This run uses the ASAP7 PDK with modified .lib files. The gates' delay, capacitance and power values were changed, so the results differ from those of the original ASAP7. The other PDK files (.lef, .gds, wire RC) are unchanged.

--- config.mk ---
export PLATFORM = asap7
export DESIGN_NAME = div_unit
export DESIGN_NICKNAME = d
export VERILOG_FILES = /design/src/rtl/div_unit_pkg.sv /design/src/rtl/div_step.sv /design/src/rtl/div_unit.sv
export SDC_FILE = /design/constraint.sdc
export NUM_CORES = 1
export LEC_CHECK = 0
export BUFFER_PORTS_ARGS = -buffer_cell BUFx2_ASAP7_75t_R
export CAP_MARGIN = 40
export CORE_UTILIZATION = 55
export CORNER = WC
export CTS_CLUSTER_SIZE = 24
export DETAILED_ROUTE_END_ITERATION = 6
export PLACE_DENSITY_LB_ADDON = 0.1
export RECOVER_POWER = 100
export SLEW_MARGIN = 25
export SYNTH_ARGS = -nofsm -noshare
export SYNTH_HDL_FRONTEND = slang
export SYNTH_SLANG_ARGS = --single-unit
export WC_NLDM_LIB_FILES = /design/modified/asap7sc7p5t_AO_RVT_SS_nldm_211120.lib /design/modified/asap7sc7p5t_INVBUF_RVT_SS_nldm_220122.lib /design/modified/asap7sc7p5t_OA_RVT_SS_nldm_211120.lib /design/modified/asap7sc7p5t_SIMPLE_RVT_SS_nldm_211120.lib /design/modified/asap7sc7p5t_SEQ_RVT_SS_nldm_220123.lib
--- constraint.sdc ---
# times in ps, capacitances in fF
create_clock -name clk -period 3270 [get_ports clk]
set_input_delay 490.5 -clock clk [delete_from_list [all_inputs] [get_ports clk]]
set_output_delay 490.5 -clock clk [all_outputs]
set_load 5 [all_outputs]
--- src/rtl/div_unit_pkg.sv ---
// Shared parameters for the RV32M divide unit.
//   XLEN     : operand/result width
//   div_op_e : op select encodings (DIV/DIVU/REM/REMU)
//   state_e  : control FSM state encodings
package div_unit_pkg;

  localparam int XLEN  = 32;
  localparam int CNT_W = $clog2(XLEN) + 1;

  typedef enum logic [1:0] {
    DIV_OP  = 2'b00,
    DIVU_OP = 2'b01,
    REM_OP  = 2'b10,
    REMU_OP = 2'b11
  } div_op_e;

  typedef enum logic [1:0] {
    ST_IDLE = 2'd0,
    ST_CALC = 2'd1,
    ST_FIX  = 2'd2
  } state_e;

  // op[0]=0 selects the signed flavours, op[1]=1 selects remainder
  function automatic logic op_is_signed(input div_op_e op);
    return ~op[0];
  endfunction

  function automatic logic op_is_rem(input div_op_e op);
    return op[1];
  endfunction

endpackage

--- src/rtl/div_step.sv ---
// One restoring-division iteration (purely combinational).
//   rem_i : partial remainder (always < dvs_i)
//   quo_i : quotient/dividend shift register
//   dvs_i : divisor magnitude
//   rem_o : next partial remainder
//   quo_o : next quotient register, new quotient bit in [0]
module div_step
  import div_unit_pkg::*;
(
  input  logic [XLEN-1:0] rem_i,
  input  logic [XLEN-1:0] quo_i,
  input  logic [XLEN-1:0] dvs_i,
  output logic [XLEN-1:0] rem_o,
  output logic [XLEN-1:0] quo_o
);

  logic [XLEN:0] rem_sh;
  logic [XLEN:0] diff;
  logic          borrow;

  // One bit wider than XLEN: rem_sh can reach 2*dvs-1, and the top bit of
  // the difference is the borrow that decides restore vs keep.
  assign rem_sh = {rem_i, quo_i[XLEN-1]};
  assign diff   = rem_sh - {1'b0, dvs_i};
  assign borrow = diff[XLEN];

  assign rem_o = borrow ? rem_sh[XLEN-1:0] : diff[XLEN-1:0];
  assign quo_o = {quo_i[XLEN-2:0], ~borrow};

endmodule

--- src/rtl/div_unit.sv ---
// Iterative RV32M divider (DIV, DIVU, REM, REMU), one quotient bit/clock.
//   clk, rst_n : clock, async active-low reset
//   start      : request strobe, sampled only while idle
//   op         : operation select (div_op_e)
//   dividend   : rs1
//   divisor    : rs2
//   busy       : operation in flight (state != IDLE)
//   done       : one-cycle pulse, result valid
//   result     : quotient or remainder, held until next done
module div_unit
  import div_unit_pkg::*;
(
  input  logic            clk,
  input  logic            rst_n,
  input  logic            start,
  input  logic [1:0]      op,
  input  logic [XLEN-1:0] dividend,
  input  logic [XLEN-1:0] divisor,
  output logic            busy,
  output logic            done,
  output logic [XLEN-1:0] result
);

  localparam logic [XLEN-1:0] INT_MIN = {1'b1, {(XLEN-1){1'b0}}};

  state_e          state_q, state_d;
  div_op_e         op_q, op_d;
  logic            qneg_q, qneg_d;     // quotient must be negated
  logic            rneg_q, rneg_d;     // remainder takes dividend sign
  logic            special_q, special_d;
  logic [XLEN-1:0] rem_q, rem_d;
  logic [XLEN-1:0] quo_q, quo_d;
  logic [XLEN-1:0] dvs_q, dvs_d;
  logic [CNT_W-1:0] cnt_q, cnt_d;
  logic [XLEN-1:0] result_q, result_d;
  logic            done_q, done_d;

  // Operand decode at the request boundary
  div_op_e         op_in;
  logic            sgn_in, a_neg, b_neg;
  logic [XLEN-1:0] a_mag, b_mag;

  assign op_in  = div_op_e'(op);
  assign sgn_in = op_is_signed(op_in);
  assign a_neg  = sgn_in & dividend[XLEN-1];
  assign b_neg  = sgn_in & divisor[XLEN-1];
  assign a_mag  = a_neg ? (~dividend + 1'b1) : dividend;
  assign b_mag  = b_neg ? (~divisor  + 1'b1) : divisor;

  logic [XLEN-1:0] step_rem, step_quo;

  div_step u_step (
    .rem_i (rem_q),
    .quo_i (quo_q),
    .dvs_i (dvs_q),
    .rem_o (step_rem),
    .quo_o (step_quo)
  );

  always_ff @(posedge clk or negedge rst_n) begin
    if (!rst_n) begin
      state_q   <= ST_IDLE;
      op_q      <= DIV_OP;
      qneg_q    <= 1'b0;
      rneg_q    <= 1'b0;
      special_q <= 1'b0;
      rem_q     <= '0;
      quo_q     <= '0;
      dvs_q     <= '0;
      cnt_q     <= '0;
      result_q  <= '0;
      done_q    <= 1'b0;
    end else begin
      state_q   <= state_d;
      op_q      <= op_d;
      qneg_q    <= qneg_d;
      rneg_q    <= rneg_d;
      special_q <= special_d;
      rem_q     <= rem_d;
      quo_q     <= quo_d;
      dvs_q     <= dvs_d;
      cnt_q     <= cnt_d;
      result_q  <= result_d;
      done_q    <= done_d;
    end
  end

  always_comb begin
    state_d   = state_q;
    op_d      = op_q;
    qneg_d    = qneg_q;
    rneg_d    = rneg_q;
    special_d = special_q;
    rem_d     = rem_q;
    quo_d     = quo_q;
    dvs_d     = dvs_q;
    cnt_d     = cnt_q;
    result_d  = result_q;
    done_d    = 1'b0;

    unique case (state_q)
      ST_IDLE: begin
        if (start) begin
          op_d   = op_in;
          dvs_d  = b_mag;
          cnt_d  = '0;
          qneg_d = a_neg ^ b_neg;
          rneg_d = a_neg;
          if (divisor == '0) begin
            // RISC-V defines these; rem/quo hold raw final values
            special_d = 1'b1;
            quo_d     = '1;
            rem_d     = dividend;
            state_d   = ST_FIX;
          end else if (sgn_in && dividend == INT_MIN && divisor == '1) begin
            special_d = 1'b1;
            quo_d     = dividend;
            rem_d     = '0;
            state_d   = ST_FIX;
          end else begin
            special_d = 1'b0;
            quo_d     = a_mag;
            rem_d     = '0;
            state_d   = ST_CALC;
          end
        end
      end

      ST_CALC: begin
        rem_d = step_rem;
        quo_d = step_quo;
        cnt_d = cnt_q + 1'b1;
        if (cnt_q == CNT_W'(XLEN-1)) state_d = ST_FIX;
      end

      ST_FIX: begin
        done_d  = 1'b1;
        state_d = ST_IDLE;
        if (special_q)
          result_d = op_is_rem(op_q) ? rem_q : quo_q;
        else if (op_is_rem(op_q))
          result_d = rneg_q ? (~rem_q + 1'b1) : rem_q;
        else
          result_d = qneg_q ? (~quo_q + 1'b1) : quo_q;
      end

      default: state_d = ST_IDLE;
    endcase
  end

  assign busy   = (state_q != ST_IDLE);
  assign done   = done_q;
  assign result = result_q;

endmodule

--- asap7_excerpts/config.mk ---
# From asap7/config.mk (excerpt)
# The design's config.mk overrides what is set with ?=.
export DONT_USE_CELLS          = *x1p*_ASAP7* *xp*_ASAP7*
export DONT_USE_CELLS          += SDF* ICG*
export MIN_ROUTING_LAYER       ?= M2
export MIN_CLK_ROUTING_LAYER   ?= M4
export MAX_ROUTING_LAYER       ?= M7
--- asap7_excerpts/tech.lef ---
# From asap7/lef/asap7_tech_1x_201209.lef (excerpt)
LAYER M2
  TYPE ROUTING ;
  DIRECTION HORIZONTAL ;
  WIDTH 0.018 ;
  PITCH 0.045 0.036 ;
END M2
LAYER M3
  TYPE ROUTING ;
  DIRECTION VERTICAL ;
  PITCH 0.036 ;
  WIDTH 0.018 ;
END M3
LAYER M4
  TYPE ROUTING ;
  DIRECTION HORIZONTAL ;
  PITCH 0.048 ;
  WIDTH 0.024 ;
END M4
LAYER M5
  TYPE ROUTING ;
  DIRECTION VERTICAL ;
  PITCH 0.048 ;
  WIDTH 0.024 ;
END M5
LAYER M6
  TYPE ROUTING ;
  DIRECTION HORIZONTAL ;
  PITCH 0.064 ;
  WIDTH 0.032 ;
END M6
LAYER M7
  TYPE ROUTING ;
  DIRECTION VERTICAL ;
  PITCH 0.064 ;
  WIDTH 0.032 ;
  TYPE ROUTING ;
  DIRECTION VERTICAL ;
END M7
# From asap7/lef/asap7sc7p5t_28_R_1x_220121a.lef (excerpt)
SITE asap7sc7p5t
  CLASS CORE ;
  SIZE 0.054 BY 0.270 ;
END asap7sc7p5t
--- asap7_excerpts/setRC.tcl ---
# From asap7/setRC.tcl (excerpt)
# Resistance in kohm and capacitance in fF, per um of wire. Final timing uses extracted values instead.
set_layer_rc -layer M2 -resistance 4.62311E-02 -capacitance 1.84542E-01
set_layer_rc -layer M3 -resistance 3.63251E-02 -capacitance 1.53955E-01
set_layer_rc -layer M4 -resistance 2.03083E-02 -capacitance 1.89434E-01
set_layer_rc -layer M5 -resistance 1.93005E-02 -capacitance 1.71593E-01
set_layer_rc -layer M6 -resistance 1.18619E-02 -capacitance 1.76146E-01
set_layer_rc -layer M7 -resistance 1.25311E-02 -capacitance 1.47030E-01
set_wire_rc -signal -resistance 3.23151E-02 -capacitance 1.73323E-01
set_wire_rc -clock -resistance 5.13971E-02 -capacitance 1.44549E-01
--- asap7_excerpts/modified/cells.lib ---
/* modified .lib (not the original values) */
/* Excerpt of the modified library that the flow read. It holds, for a selection of cell families,
   the type with the most instances after synthesis. It also covers part of the worst setup path
   after layout. Delay tables are given for some arcs of that path, cut to the rows and columns near
   its slews and loads. Where several tables fit an arc's edges, the slowest sets its delay; tables
   that set no delay on this path are left out. The other tables are samples, cut to their first
   index points. All files have the units and conditions of the first. Everything else is left out.
   */
/* /design/modified/asap7sc7p5t_AO_RVT_SS_nldm_211120.lib (modified) */
library (asap7sc7p5t_AO_RVT_SS_nldm_211120) {
  delay_model : table_lookup;
  capacitive_load_unit (1,ff);
  leakage_power_unit : "1pW";
  time_unit : "1ps";
  voltage_unit : "1V";
  input_threshold_pct_fall : 50;
  input_threshold_pct_rise : 50;
  nom_voltage : 0.63;
  output_threshold_pct_fall : 50;
  output_threshold_pct_rise : 50;
  slew_lower_threshold_pct_fall : 10;
  slew_lower_threshold_pct_rise : 10;
  slew_upper_threshold_pct_fall : 90;
  slew_upper_threshold_pct_rise : 90;
  lu_table_template (delay_template_7x7_x1) {
    variable_1 : input_net_transition;
    variable_2 : total_output_net_capacitance;
  }
  power_lut_template (power_template_7x7_x1) {
    variable_1 : input_transition_time;
    variable_2 : total_output_net_capacitance;
  }
  cell (AO21x1_ASAP7_75t_R) {
    area : 0.08748;
    leakage_power () {
      value : 1978.51;
    }
    pin (Y) {
      direction : output;
      function : "(A1 * A2) + (B)";
      timing () {
        related_pin : "A2";
        timing_sense : positive_unate;
        timing_type : combinational;
        cell_rise (delay_template_7x7_x1) {
          index_1 ("80, 160, 320");
          index_2 ("0.72, 1.44");
          values ( \
            "55.0091, 61.9711", \
            "69.0893, 76.2701", \
            "87.8656, 95.7685" \
          );
        }
      }
      internal_power () {
        related_pin : "B";
        when : "(!A1 * !A2)";
        rise_power (power_template_7x7_x1) {
          index_1 ("5, 10");
          index_2 ("0.72, 1.44, 2.88");
          values ( \
            "0.0577972, 0.0596932, 0.0611422", \
            "0.056123, 0.0580924, 0.0596783" \
          );
        }
      }
    }
    pin (A1) {
      direction : input;
      capacitance : 0.483636;
    }
    pin (A2) {
      direction : input;
      capacitance : 0.496557;
    }
    pin (B) {
      direction : input;
      capacitance : 0.497393;
    }
  }
}
/* /design/modified/asap7sc7p5t_INVBUF_RVT_SS_nldm_220122.lib (modified) */
library (asap7sc7p5t_INVBUF_RVT_SS_nldm_211120) {
  lu_table_template (delay_template_7x7_x1) {
    variable_1 : input_net_transition;
    variable_2 : total_output_net_capacitance;
  }
  cell (BUFx2_ASAP7_75t_R) {
    area : 0.0729;
    leakage_power () {
      value : 1753.89;
    }
    pin (Y) {
      direction : output;
      function : "A";
      timing () {
        related_pin : "A";
        timing_sense : positive_unate;
        timing_type : combinational;
        cell_fall (delay_template_7x7_x1) {
          index_1 ("5, 10, 20");
          index_2 ("1.44, 2.88, 5.76, 11.52");
          values ( \
            "42.9198, 50.1228, 62.3672, 84.7828", \
            "45.4804, 52.6603, 64.9221, 87.3605", \
            "51.0855, 58.2908, 70.5362, 93.0143" \
          );
        }
      }
    }
    pin (A) {
      direction : input;
      capacitance : 0.582475;
    }
  }
  cell (INVx1_ASAP7_75t_R) {
    area : 0.04374;
    leakage_power () {
      value : 438.438;
    }
    pin (Y) {
      direction : output;
      function : "!A";
      timing () {
        related_pin : "A";
        timing_sense : negative_unate;
        timing_type : combinational;
        cell_rise (delay_template_7x7_x1) {
          index_1 ("5, 10, 20");
          index_2 ("0.72, 1.44, 2.88");
          values ( \
            "9.93603, 14.6233, 23.8787", \
            "11.7055, 16.4251, 25.6911", \
            "15.21, 20.0288, 29.3156" \
          );
        }
      }
    }
    pin (A) {
      direction : input;
      capacitance : 0.798697;
    }
  }
}
/* /design/modified/asap7sc7p5t_OA_RVT_SS_nldm_211120.lib (modified) */
library (asap7sc7p5t_OA_RVT_SS_nldm_211120) {
  lu_table_template (delay_template_7x7_x1) {
    variable_1 : input_net_transition;
    variable_2 : total_output_net_capacitance;
  }
  cell (OA21x2_ASAP7_75t_R) {
    area : 0.10206;
    leakage_power () {
      value : 2420.81;
    }
    pin (Y) {
      direction : output;
      function : "(A1 * B) + (A2 * B)";
      timing () {
        related_pin : "B";
        timing_sense : positive_unate;
        timing_type : combinational;
        when : "(A1 * !A2)";
        cell_rise (delay_template_7x7_x1) {
          index_1 ("10, 20, 40, 80");
          index_2 ("1.44, 2.88");
          values ( \
            "41.9013, 49.3032", \
            "45.1046, 52.5207", \
            "51.44, 58.8517", \
            "62.0052, 69.633" \
          );
        }
      }
    }
    pin (A1) {
      direction : input;
      capacitance : 0.615606;
    }
    pin (A2) {
      direction : input;
      capacitance : 0.651509;
    }
    pin (B) {
      direction : input;
      capacitance : 0.63793;
    }
  }
}
/* /design/modified/asap7sc7p5t_SIMPLE_RVT_SS_nldm_211120.lib (modified) */
library (asap7sc7p5t_SIMPLE_RVT_SS_nldm_211120) {
  lu_table_template (delay_template_7x7_x1) {
    variable_1 : input_net_transition;
    variable_2 : total_output_net_capacitance;
  }
  power_lut_template (power_template_7x7_x1) {
    variable_1 : input_transition_time;
    variable_2 : total_output_net_capacitance;
  }
  cell (AND2x2_ASAP7_75t_R) {
    area : 0.08748;
    leakage_power () {
      value : 1603.51;
    }
    pin (Y) {
      direction : output;
      function : "(A * B)";
      timing () {
        related_pin : "A";
        timing_sense : positive_unate;
        timing_type : combinational;
        cell_rise (delay_template_7x7_x1) {
          index_1 ("5, 10");
          index_2 ("1.44, 2.88, 5.76");
          values ( \
            "43.914, 52.7192, 68.2279", \
            "46.1269, 54.9278, 70.4473" \
          );
        }
      }
    }
    pin (A) {
      direction : input;
      capacitance : 0.572795;
    }
    pin (B) {
      direction : input;
      capacitance : 0.627697;
    }
  }
  cell (MAJx2_ASAP7_75t_R) {
    area : 0.13122;
    leakage_power () {
      value : 1641.3;
    }
    pin (Y) {
      direction : output;
      function : "(A * B) + (A * C) + (B * C)";
      timing () {
        related_pin : "A";
        timing_sense : positive_unate;
        timing_type : combinational;
        cell_rise (delay_template_7x7_x1) {
          index_1 ("5, 10, 20");
          index_2 ("1.44, 2.88");
          values ( \
            "46.9308, 55.6473", \
            "49.1884, 57.8806", \
            "53.9201, 62.5932" \
          );
        }
      }
    }
    pin (A) {
      direction : input;
      capacitance : 0.539204;
    }
    pin (B) {
      direction : input;
      capacitance : 1.01484;
    }
    pin (C) {
      direction : input;
      capacitance : 0.856142;
    }
  }
  cell (NAND2x1_ASAP7_75t_R) {
    area : 0.08748;
    leakage_power () {
      value : 1274.88;
    }
    pin (Y) {
      direction : output;
      function : "(!A) + (!B)";
      timing () {
        related_pin : "A";
        timing_sense : negative_unate;
        timing_type : combinational;
        cell_rise (delay_template_7x7_x1) {
          index_1 ("5, 10, 20");
          index_2 ("0.72, 1.44");
          values ( \
            "18.2664, 24.0584", \
            "20.2728, 26.1146", \
            "24.5899, 30.3962" \
          );
        }
      }
    }
    pin (A) {
      direction : input;
      capacitance : 1.21162;
    }
    pin (B) {
      direction : input;
      capacitance : 1.21102;
    }
  }
  cell (NOR2x1_ASAP7_75t_R) {
    area : 0.08748;
    leakage_power () {
      value : 1230.8;
    }
    pin (Y) {
      direction : output;
      function : "(!A * !B)";
      timing () {
        related_pin : "A";
        timing_sense : negative_unate;
        timing_type : combinational;
        cell_rise (delay_template_7x7_x1) {
          index_1 ("40, 80, 160");
          index_2 ("11.52, 23.04");
          values ( \
            "140.692, 252.095", \
            "156.207, 267.522", \
            "186.816, 298.349" \
          );
        }
      }
    }
    pin (A) {
      direction : input;
      capacitance : 0.987215;
    }
    pin (B) {
      direction : input;
      capacitance : 1.00344;
    }
  }
  cell (OR3x1_ASAP7_75t_R) {
    area : 0.08748;
    leakage_power () {
      value : 865.253;
    }
    pin (Y) {
      direction : output;
      function : "(A) + (B) + (C)";
    }
    pin (A) {
      direction : input;
      capacitance : 0.560163;
    }
    pin (B) {
      direction : input;
      capacitance : 0.521121;
    }
    pin (C) {
      direction : input;
      capacitance : 0.521652;
    }
  }
  cell (OR5x2_ASAP7_75t_R) {
    area : 0.13122;
    pin (Y) {
      direction : output;
      function : "(A) + (B) + (C) + (D) + (E)";
      timing () {
        related_pin : "E";
        timing_sense : positive_unate;
        timing_type : combinational;
        cell_fall (delay_template_7x7_x1) {
          index_1 ("40, 80, 160");
          index_2 ("1.44, 2.88, 5.76, 11.52");
          values ( \
            "108.694, 118.234, 132.968, 156.206", \
            "114.677, 124.217, 138.908, 162.071", \
            "123.181, 132.962, 147.942, 171.439" \
          );
        }
      }
    }
    pin (A) {
      direction : input;
      capacitance : 0.492026;
    }
    pin (B) {
      direction : input;
      capacitance : 0.440714;
    }
    pin (C) {
      direction : input;
      capacitance : 0.439029;
    }
    pin (D) {
      direction : input;
      capacitance : 0.44142;
    }
    pin (E) {
      direction : input;
      capacitance : 0.479931;
    }
  }
  cell (TIEHIx1_ASAP7_75t_R) {
    area : 0.04374;
    leakage_power () {
      value : 1.09466;
    }
    pin (H) {
      direction : output;
      function : "1";
    }
  }
  cell (XNOR2x2_ASAP7_75t_R) {
    area : 0.16038;
    leakage_power () {
      value : 2197.57;
    }
    pin (Y) {
      direction : output;
      function : "(A * B) + (!A * !B)";
      timing () {
        related_pin : "A";
        timing_sense : positive_unate;
        timing_type : combinational;
        when : "B";
        cell_rise (delay_template_7x7_x1) {
          index_1 ("5, 10");
          index_2 ("1.44, 2.88, 5.76");
          values ( \
            "36.4153, 43.1357, 54.7475", \
            "37.9265, 44.6494, 56.2622" \
          );
        }
      }
      internal_power () {
        related_pin : "B";
        when : "!A";
        rise_power (power_template_7x7_x1) {
          index_1 ("5, 10, 20");
          index_2 ("1.44, 2.88, 5.76");
          values ( \
            "0.326406, 0.331063, 0.335571", \
            "0.323419, 0.327978, 0.332504", \
            "0.320473, 0.325058, 0.329606" \
          );
        }
      }
    }
    pin (A) {
      direction : input;
      capacitance : 0.929257;
    }
    pin (B) {
      direction : input;
      capacitance : 0.884555;
    }
  }
}
/* /design/modified/asap7sc7p5t_SEQ_RVT_SS_nldm_220123.lib (modified) */
library (asap7sc7p5t_SEQ_RVT_SS_nldm_220123) {
  lu_table_template (delay_template_7x7) {
    variable_1 : input_net_transition;
    variable_2 : total_output_net_capacitance;
  }
  power_lut_template (passive_power_template_7x1) {
    variable_1 : input_transition_time;
  }
  cell (DFFASRHQNx1_ASAP7_75t_R) {
    area : 0.37908;
    leakage_power () {
      value : 4524.96;
    }
    pin (QN) {
      direction : output;
      function : "IQN";
      timing () {
        related_pin : "CLK";
        timing_sense : non_unate;
        timing_type : rising_edge;
        cell_rise (delay_template_7x7) {
          index_1 ("5, 10");
          index_2 ("0.72, 1.44");
          values ( \
            "73.9029, 81.8711", \
            "75.708, 83.6906" \
          );
        }
      }
    }
    pin (CLK) {
      direction : input;
      capacitance : 0.390584;
      internal_power () {
        when : "(!D * !RESETN * !SETN * !QN)";
        rise_power (passive_power_template_7x1) {
          index_1 ("5, 10, 20");
          values ( \
            "0.199532, 0.198054, 0.195714" \
          );
        }
      }
    }
    pin (D) {
      direction : input;
      capacitance : 0.47503;
    }
    pin (RESETN) {
      direction : input;
      capacitance : 0.633622;
    }
    pin (SETN) {
      direction : input;
      capacitance : 0.923769;
    }
    ff (IQN,IQNN) {
      clear : "!SETN";
      clocked_on : "CLK";
      next_state : "!D";
      preset : "!RESETN";
    }
  }
}
# results with the modified .lib
The excerpt's cells in the synthesized netlist
cells by type
  cell              number  area of all instances (um^2)
  AO21x1            187     16.359
  DFFASRHQNx1       141     53.450
  OA21x2            138     14.084
  XNOR2x2           127     20.368
  BUFx2             117     8.529
  INVx1             115     5.030
  AND2x2            101     8.835
  NAND2x1           82      7.173
  OR3x1             57      4.986
  NOR2x1            22      1.925
  MAJx2             19      2.493
  OR5x2             2       0.262
  TIEHIx1           1       0.044
  other types (33)  444     52.634
  all cells         1553    196.174

Cell delays on the worst setup path of the routed design
Extracted parasitics: loads include the wires, and delays are computed at the effective capacitance, not at the whole load.

launch
  kind = in2reg
  arrival at the input port = 490.5 ps

arc by arc
  cell    pins     edges         input wire delay (ps)  input transition (ps)  load (fF)  arc delay (ps)
  BUFx2   A -> Y   fall -> fall  0.0                    0.1                    3.39       49.6
  OR3x2   B -> Y   fall -> fall  0.5                    38.6                   3.23       79.4
  OR5x2   D -> Y   fall -> fall  0.2                    38.3                   3.61       120.4
  OR4x2   D -> Y   fall -> fall  0.3                    53.2                   3.28       102.2
  OR5x2   E -> Y   fall -> fall  0.2                    44.6                   3.51       122.0
  OR4x2   C -> Y   fall -> fall  0.4                    52.5                   2.68       98.6
  OR3x1   C -> Y   fall -> fall  0.2                    40.7                   5.86       93.9
  NOR2x1  A -> Y   fall -> rise  1.1                    83.4                   13.25      172.1
  BUFx2   A -> Y   rise -> rise  1.1                    310.9                  14.47      189.4
  AO21x1  A2 -> Y  rise -> rise  3.5                    182.3                  1.13       75.8
  AO31x2  B -> Y   rise -> rise  0.1                    34.8                   0.73       51.8
  OA21x2  B -> Y   rise -> rise  0.1                    22.5                   0.50       41.1

end of the path
  data arrival time = 1694.6 ps
  data required time = 3441.9 ps
  path slack = 1747.3 ps

# results with the modified .lib
==> results.json <==
{
  "status": "completed",
  "drtIter0Drc": 300,
  "yosysWarnings": 1,
  "grt.overflow.total": 0,
  "coreArea_um2": 351,
  "finalClockSkew_ps": 15.3,
  "clkTransAtPathRegs_ps": 37,
  "grt_max_degree": 82,
  "fp.dieH_um": 20.9,
  "worst_slack_ps": 1747,
  "rsz0062_at_grt": "false",
  "finalInstanceArea_um2": 212,
  "period_minus_slack_ps": 1523,
  "tns_ps": 0,
  "use_m2_pct": 30.4,
  "path_class": "in2reg",
  "start_util_pct": 55.9,
  "ys_seq_area_share_pct": 27.2,
  "critPathCaptureType": "flip-flop",
  "port_buffers": 102,
  "cts_root_buf": "BUFx4",
  "h-tree-depth": 4,
  "p_per_area_nw_per_um2": 1950,
  "via_count": 15000,
  "io_pins": 103,
  "numCtsBuffers": 17,
  "critPathArrivalTime_ps": 1695,
  "tightest_slew_ps": 311,
  "drtAntennaViolNets": 0,
  "grt.total_usage_pct": 12.1,
  "synth_seq_cells": 141,
  "postCtsSetupBuffers": 0,
  "setup_viol": 0,
  "grt_pass1_vias": 13000,
  "clk_latency_ps": 222,
  "required_ps": 3442,
  "syn2layout_area_growth_pct": 7.92,
  "drv_cap": 0,
  "grtUsagem3_pct": 23.4,
  "fin_util_pct": 60.3,
  "die_x_um": 20.9,
  "leakage_uw": 1.93,
  "cp_slowest_cell": "BUFx2",
  "wl_m4_um": 418,
  "via_per_inst": 7.98,
  "cp_top_family": "simple AND/OR/NAND/NOR gates",
  "syn_inst": 1553,
  "gr-usage-m4_pct": 2.91,
  "wire_per_inst_um": 2.32,
  "dieArea_um2": 436,
  "ys_top_cells_by_area": "DFFASRHQNx1, XNOR2x2, AO21x1, OA21x2, AND2x2",
  "hold_class": "reg2reg",
  "rows": 69,
  "hold_buffers": 0,
  "routed_wl_mm": 4.36,
  "cts_resized": 0,
  "drc_errors": 0,
  "cp_num_buf_inv": 2,
  "post_synth.cell_area_avg_um2": 0.126,
  "cts_tree": "done",
  "fmax_ghz": 0.657,
  "top_usage_layer": "M2",
  "post-dp-hpwl_mm": 3.48,
  "irDropWorstVdd_v": 0.000563,
  "preCtsSetupSlack_ps": 1652,
  "gp_congestion": 0.603,
  "async_reset_ff_share_pct": 100,
  "drive_above_1_share_pct": 39.3,
  "ys_types": 46,
  "m2_length_mm": 1.78,
  "cts_buffer_depth": 2,
  "netlist_area_um2": 196,
  "min_period_over_period_pct": 46.6,
  "diodes": 0,
  "synthFlopType": "DFFASRHQNx1",
  "critPathLaunchType": "input pin",
  "yosys.area.top_type_share_pct": 27.2,
  "synth_top_cell_by_area": "DFFASRHQNx1",
  "dpl_cell_area_um2": 207,
  "critPathMaxStageDelay_ps": 189,
  "cp_max_fo": 20,
  "path_cells": "BUFx2 -> OR3x2 -> OR5x2 -> OR4x2 -> OR5x2 -> OR4x2 -> OR3x1 -> NOR2x1 -> BUFx2 -> AO21x1 -> AO31x2 -> OA21x2",
  "wl_m3_mm": 2.06,
  "drt-pass1-iter-count": 4,
  "finalHoldViolations": 0,
  "relSlewSlack_pct": 2.79,
  "layout.nets": 1799,
  "drv_slew": 0,
  "grt_pass1_wl_mm": 6.79,
  "clock_sinks": 141
}
## stage by stage
stage | hold WS, ps | instances | power, uW
finish | 90.8 | 1877 | 412
global route | 93.5 | 1877 | 429
CTS | 91.9 | 1865 | 409
detailed placement | 92.0 | 1836 | 382
global placement | 91.1 | 1830 | 378
floorplan | 87.8 | 1693 | 354
## metal layers
metal | share of wire, % | vias to the layer above
M1 | - | 5617
M2 | 41 | 8400
M3 | 47 | 879
M5 | 2.1 | 0
M7 | 0 | -
M4 | 9.6 | 77
M6 | 0 | 0
## placed cells by master, fill, tap and decap left out, types with 7 or more instances in the layout
| cell | count |
|---|---|
| AO21x1 | 187 |
| DFFASRHQNx1 | 141 |
| TIEHIx1 | 141 |
| OA21x2 | 138 |
| BUFx2 | 136 |
| XNOR2x2 | 127 |
| INVx1 | 121 |
| AND2x2 | 101 |
| AND3x1 | 101 |
| NAND2x1 | 82 |
| OR3x1 | 58 |
| OAI21x1 | 45 |
| XOR2x2 | 39 |
| OR2x2 | 37 |
| OA211x2 | 36 |
| AOI21x1 | 30 |
| AO221x1 | 30 |
| AND4x1 | 25 |
| NOR2x1 | 23 |
| MAJx2 | 19 |
| OR4x1 | 18 |
| BUFx10 | 16 |
| AOI211x1 | 13 |
| AND5x1 | 10 |
| AO31x2 | 7 |
| BUFx6f | 7 |
## power by group
part | total, uW | internal [uW] | switching [uW]
sequential | 102 | 65.0 | 36.9
clock | 27.6 | 13.4 | 14.2
combinational | 282 | 137 | 144
## state kept, by name (all words and copies together), names as in the netlist
register,count
quo_q,32
done,1
dvs_q,32
rneg_q,1
rem_q,32
op_q,1
special_q,1
cnt_q,6
result,32
qneg_q,1
state_q,2
## worst reg2reg max path: stages (launching register included)
cell         delay [ps]
DFFASRHQNx1         148
AND2x2               98
FAx1                 68
AO21x1               68
AOI211x1             36
OR2x2                67
OAI21x1              47
AO21x1               75
AO21x1               54
XNOR2x2              66
BUFx2               123
BUFx2               161
AND2x2              100
XNOR2x2              63
AO221x1              56
## Yosys cell counts (22+ instances only)
cell type    instances
AO21x1             187
DFFASRHQNx1        141
OA21x2             138
XNOR2x2            127
BUFx2              117
INVx1              115
AND2x2             101
AND3x1             101
NAND2x1             82
OR3x1               57
OAI21x1             45
XOR2x2              39
OR2x2               37
OA211x2             36
AO221x1             30
AOI21x1             30
AND4x1              25
NOR2x1              22
## logic make-up after synthesis
logic type	after synthesis	synth area share (%)
and+or+nand+nor	473	22.1
DFF	141	27.2
other	1	0.0223
adders and majority gates	20	1.37
buffers and inverters	240	7.34
xor gates and xnor gates	166	13.6
AOI/OAI and AO/OA	512	28.3
## final timing paths
| kind | end | slack [ps] | start | depth (start not counted) |
|---|---|---|---|---|
| setup / recovery | rem_q[19] | 1747 | divisor[1] | 12 |
| max in group asynchronous | quo_q[26] | 2184 | rst_n | 4 |
| hold / removal | result[16] | 91 | result[16] | 1 |
| hold reg to reg | result[16] | 91 | result[16] | 1 |
| min in group asynchronous | dvs_q[0] | 336 | rst_n | 1 |
| setup reg to reg | rem_q[0] | 2025 | quo_q[31] | 14 |
## final cells by class
| type | count | area, um2 |
|---|---|---|
| inverters | 115 | 5.04 |
| well taps | 138 | 4.02 |
| repair buffers | 142 | 11.0 |
| fillers | 2020 | 139 |
| multi-input cells | 1171 | 128 |
| clock inverters | 7 | 0.306 |
| tie cells | 141 | 6.17 |
| clock buffers | 22 | 3.73 |
| flip-flops and latches | 141 | 53.5 |
Note: power is estimated with default switching activity, not from simulation.
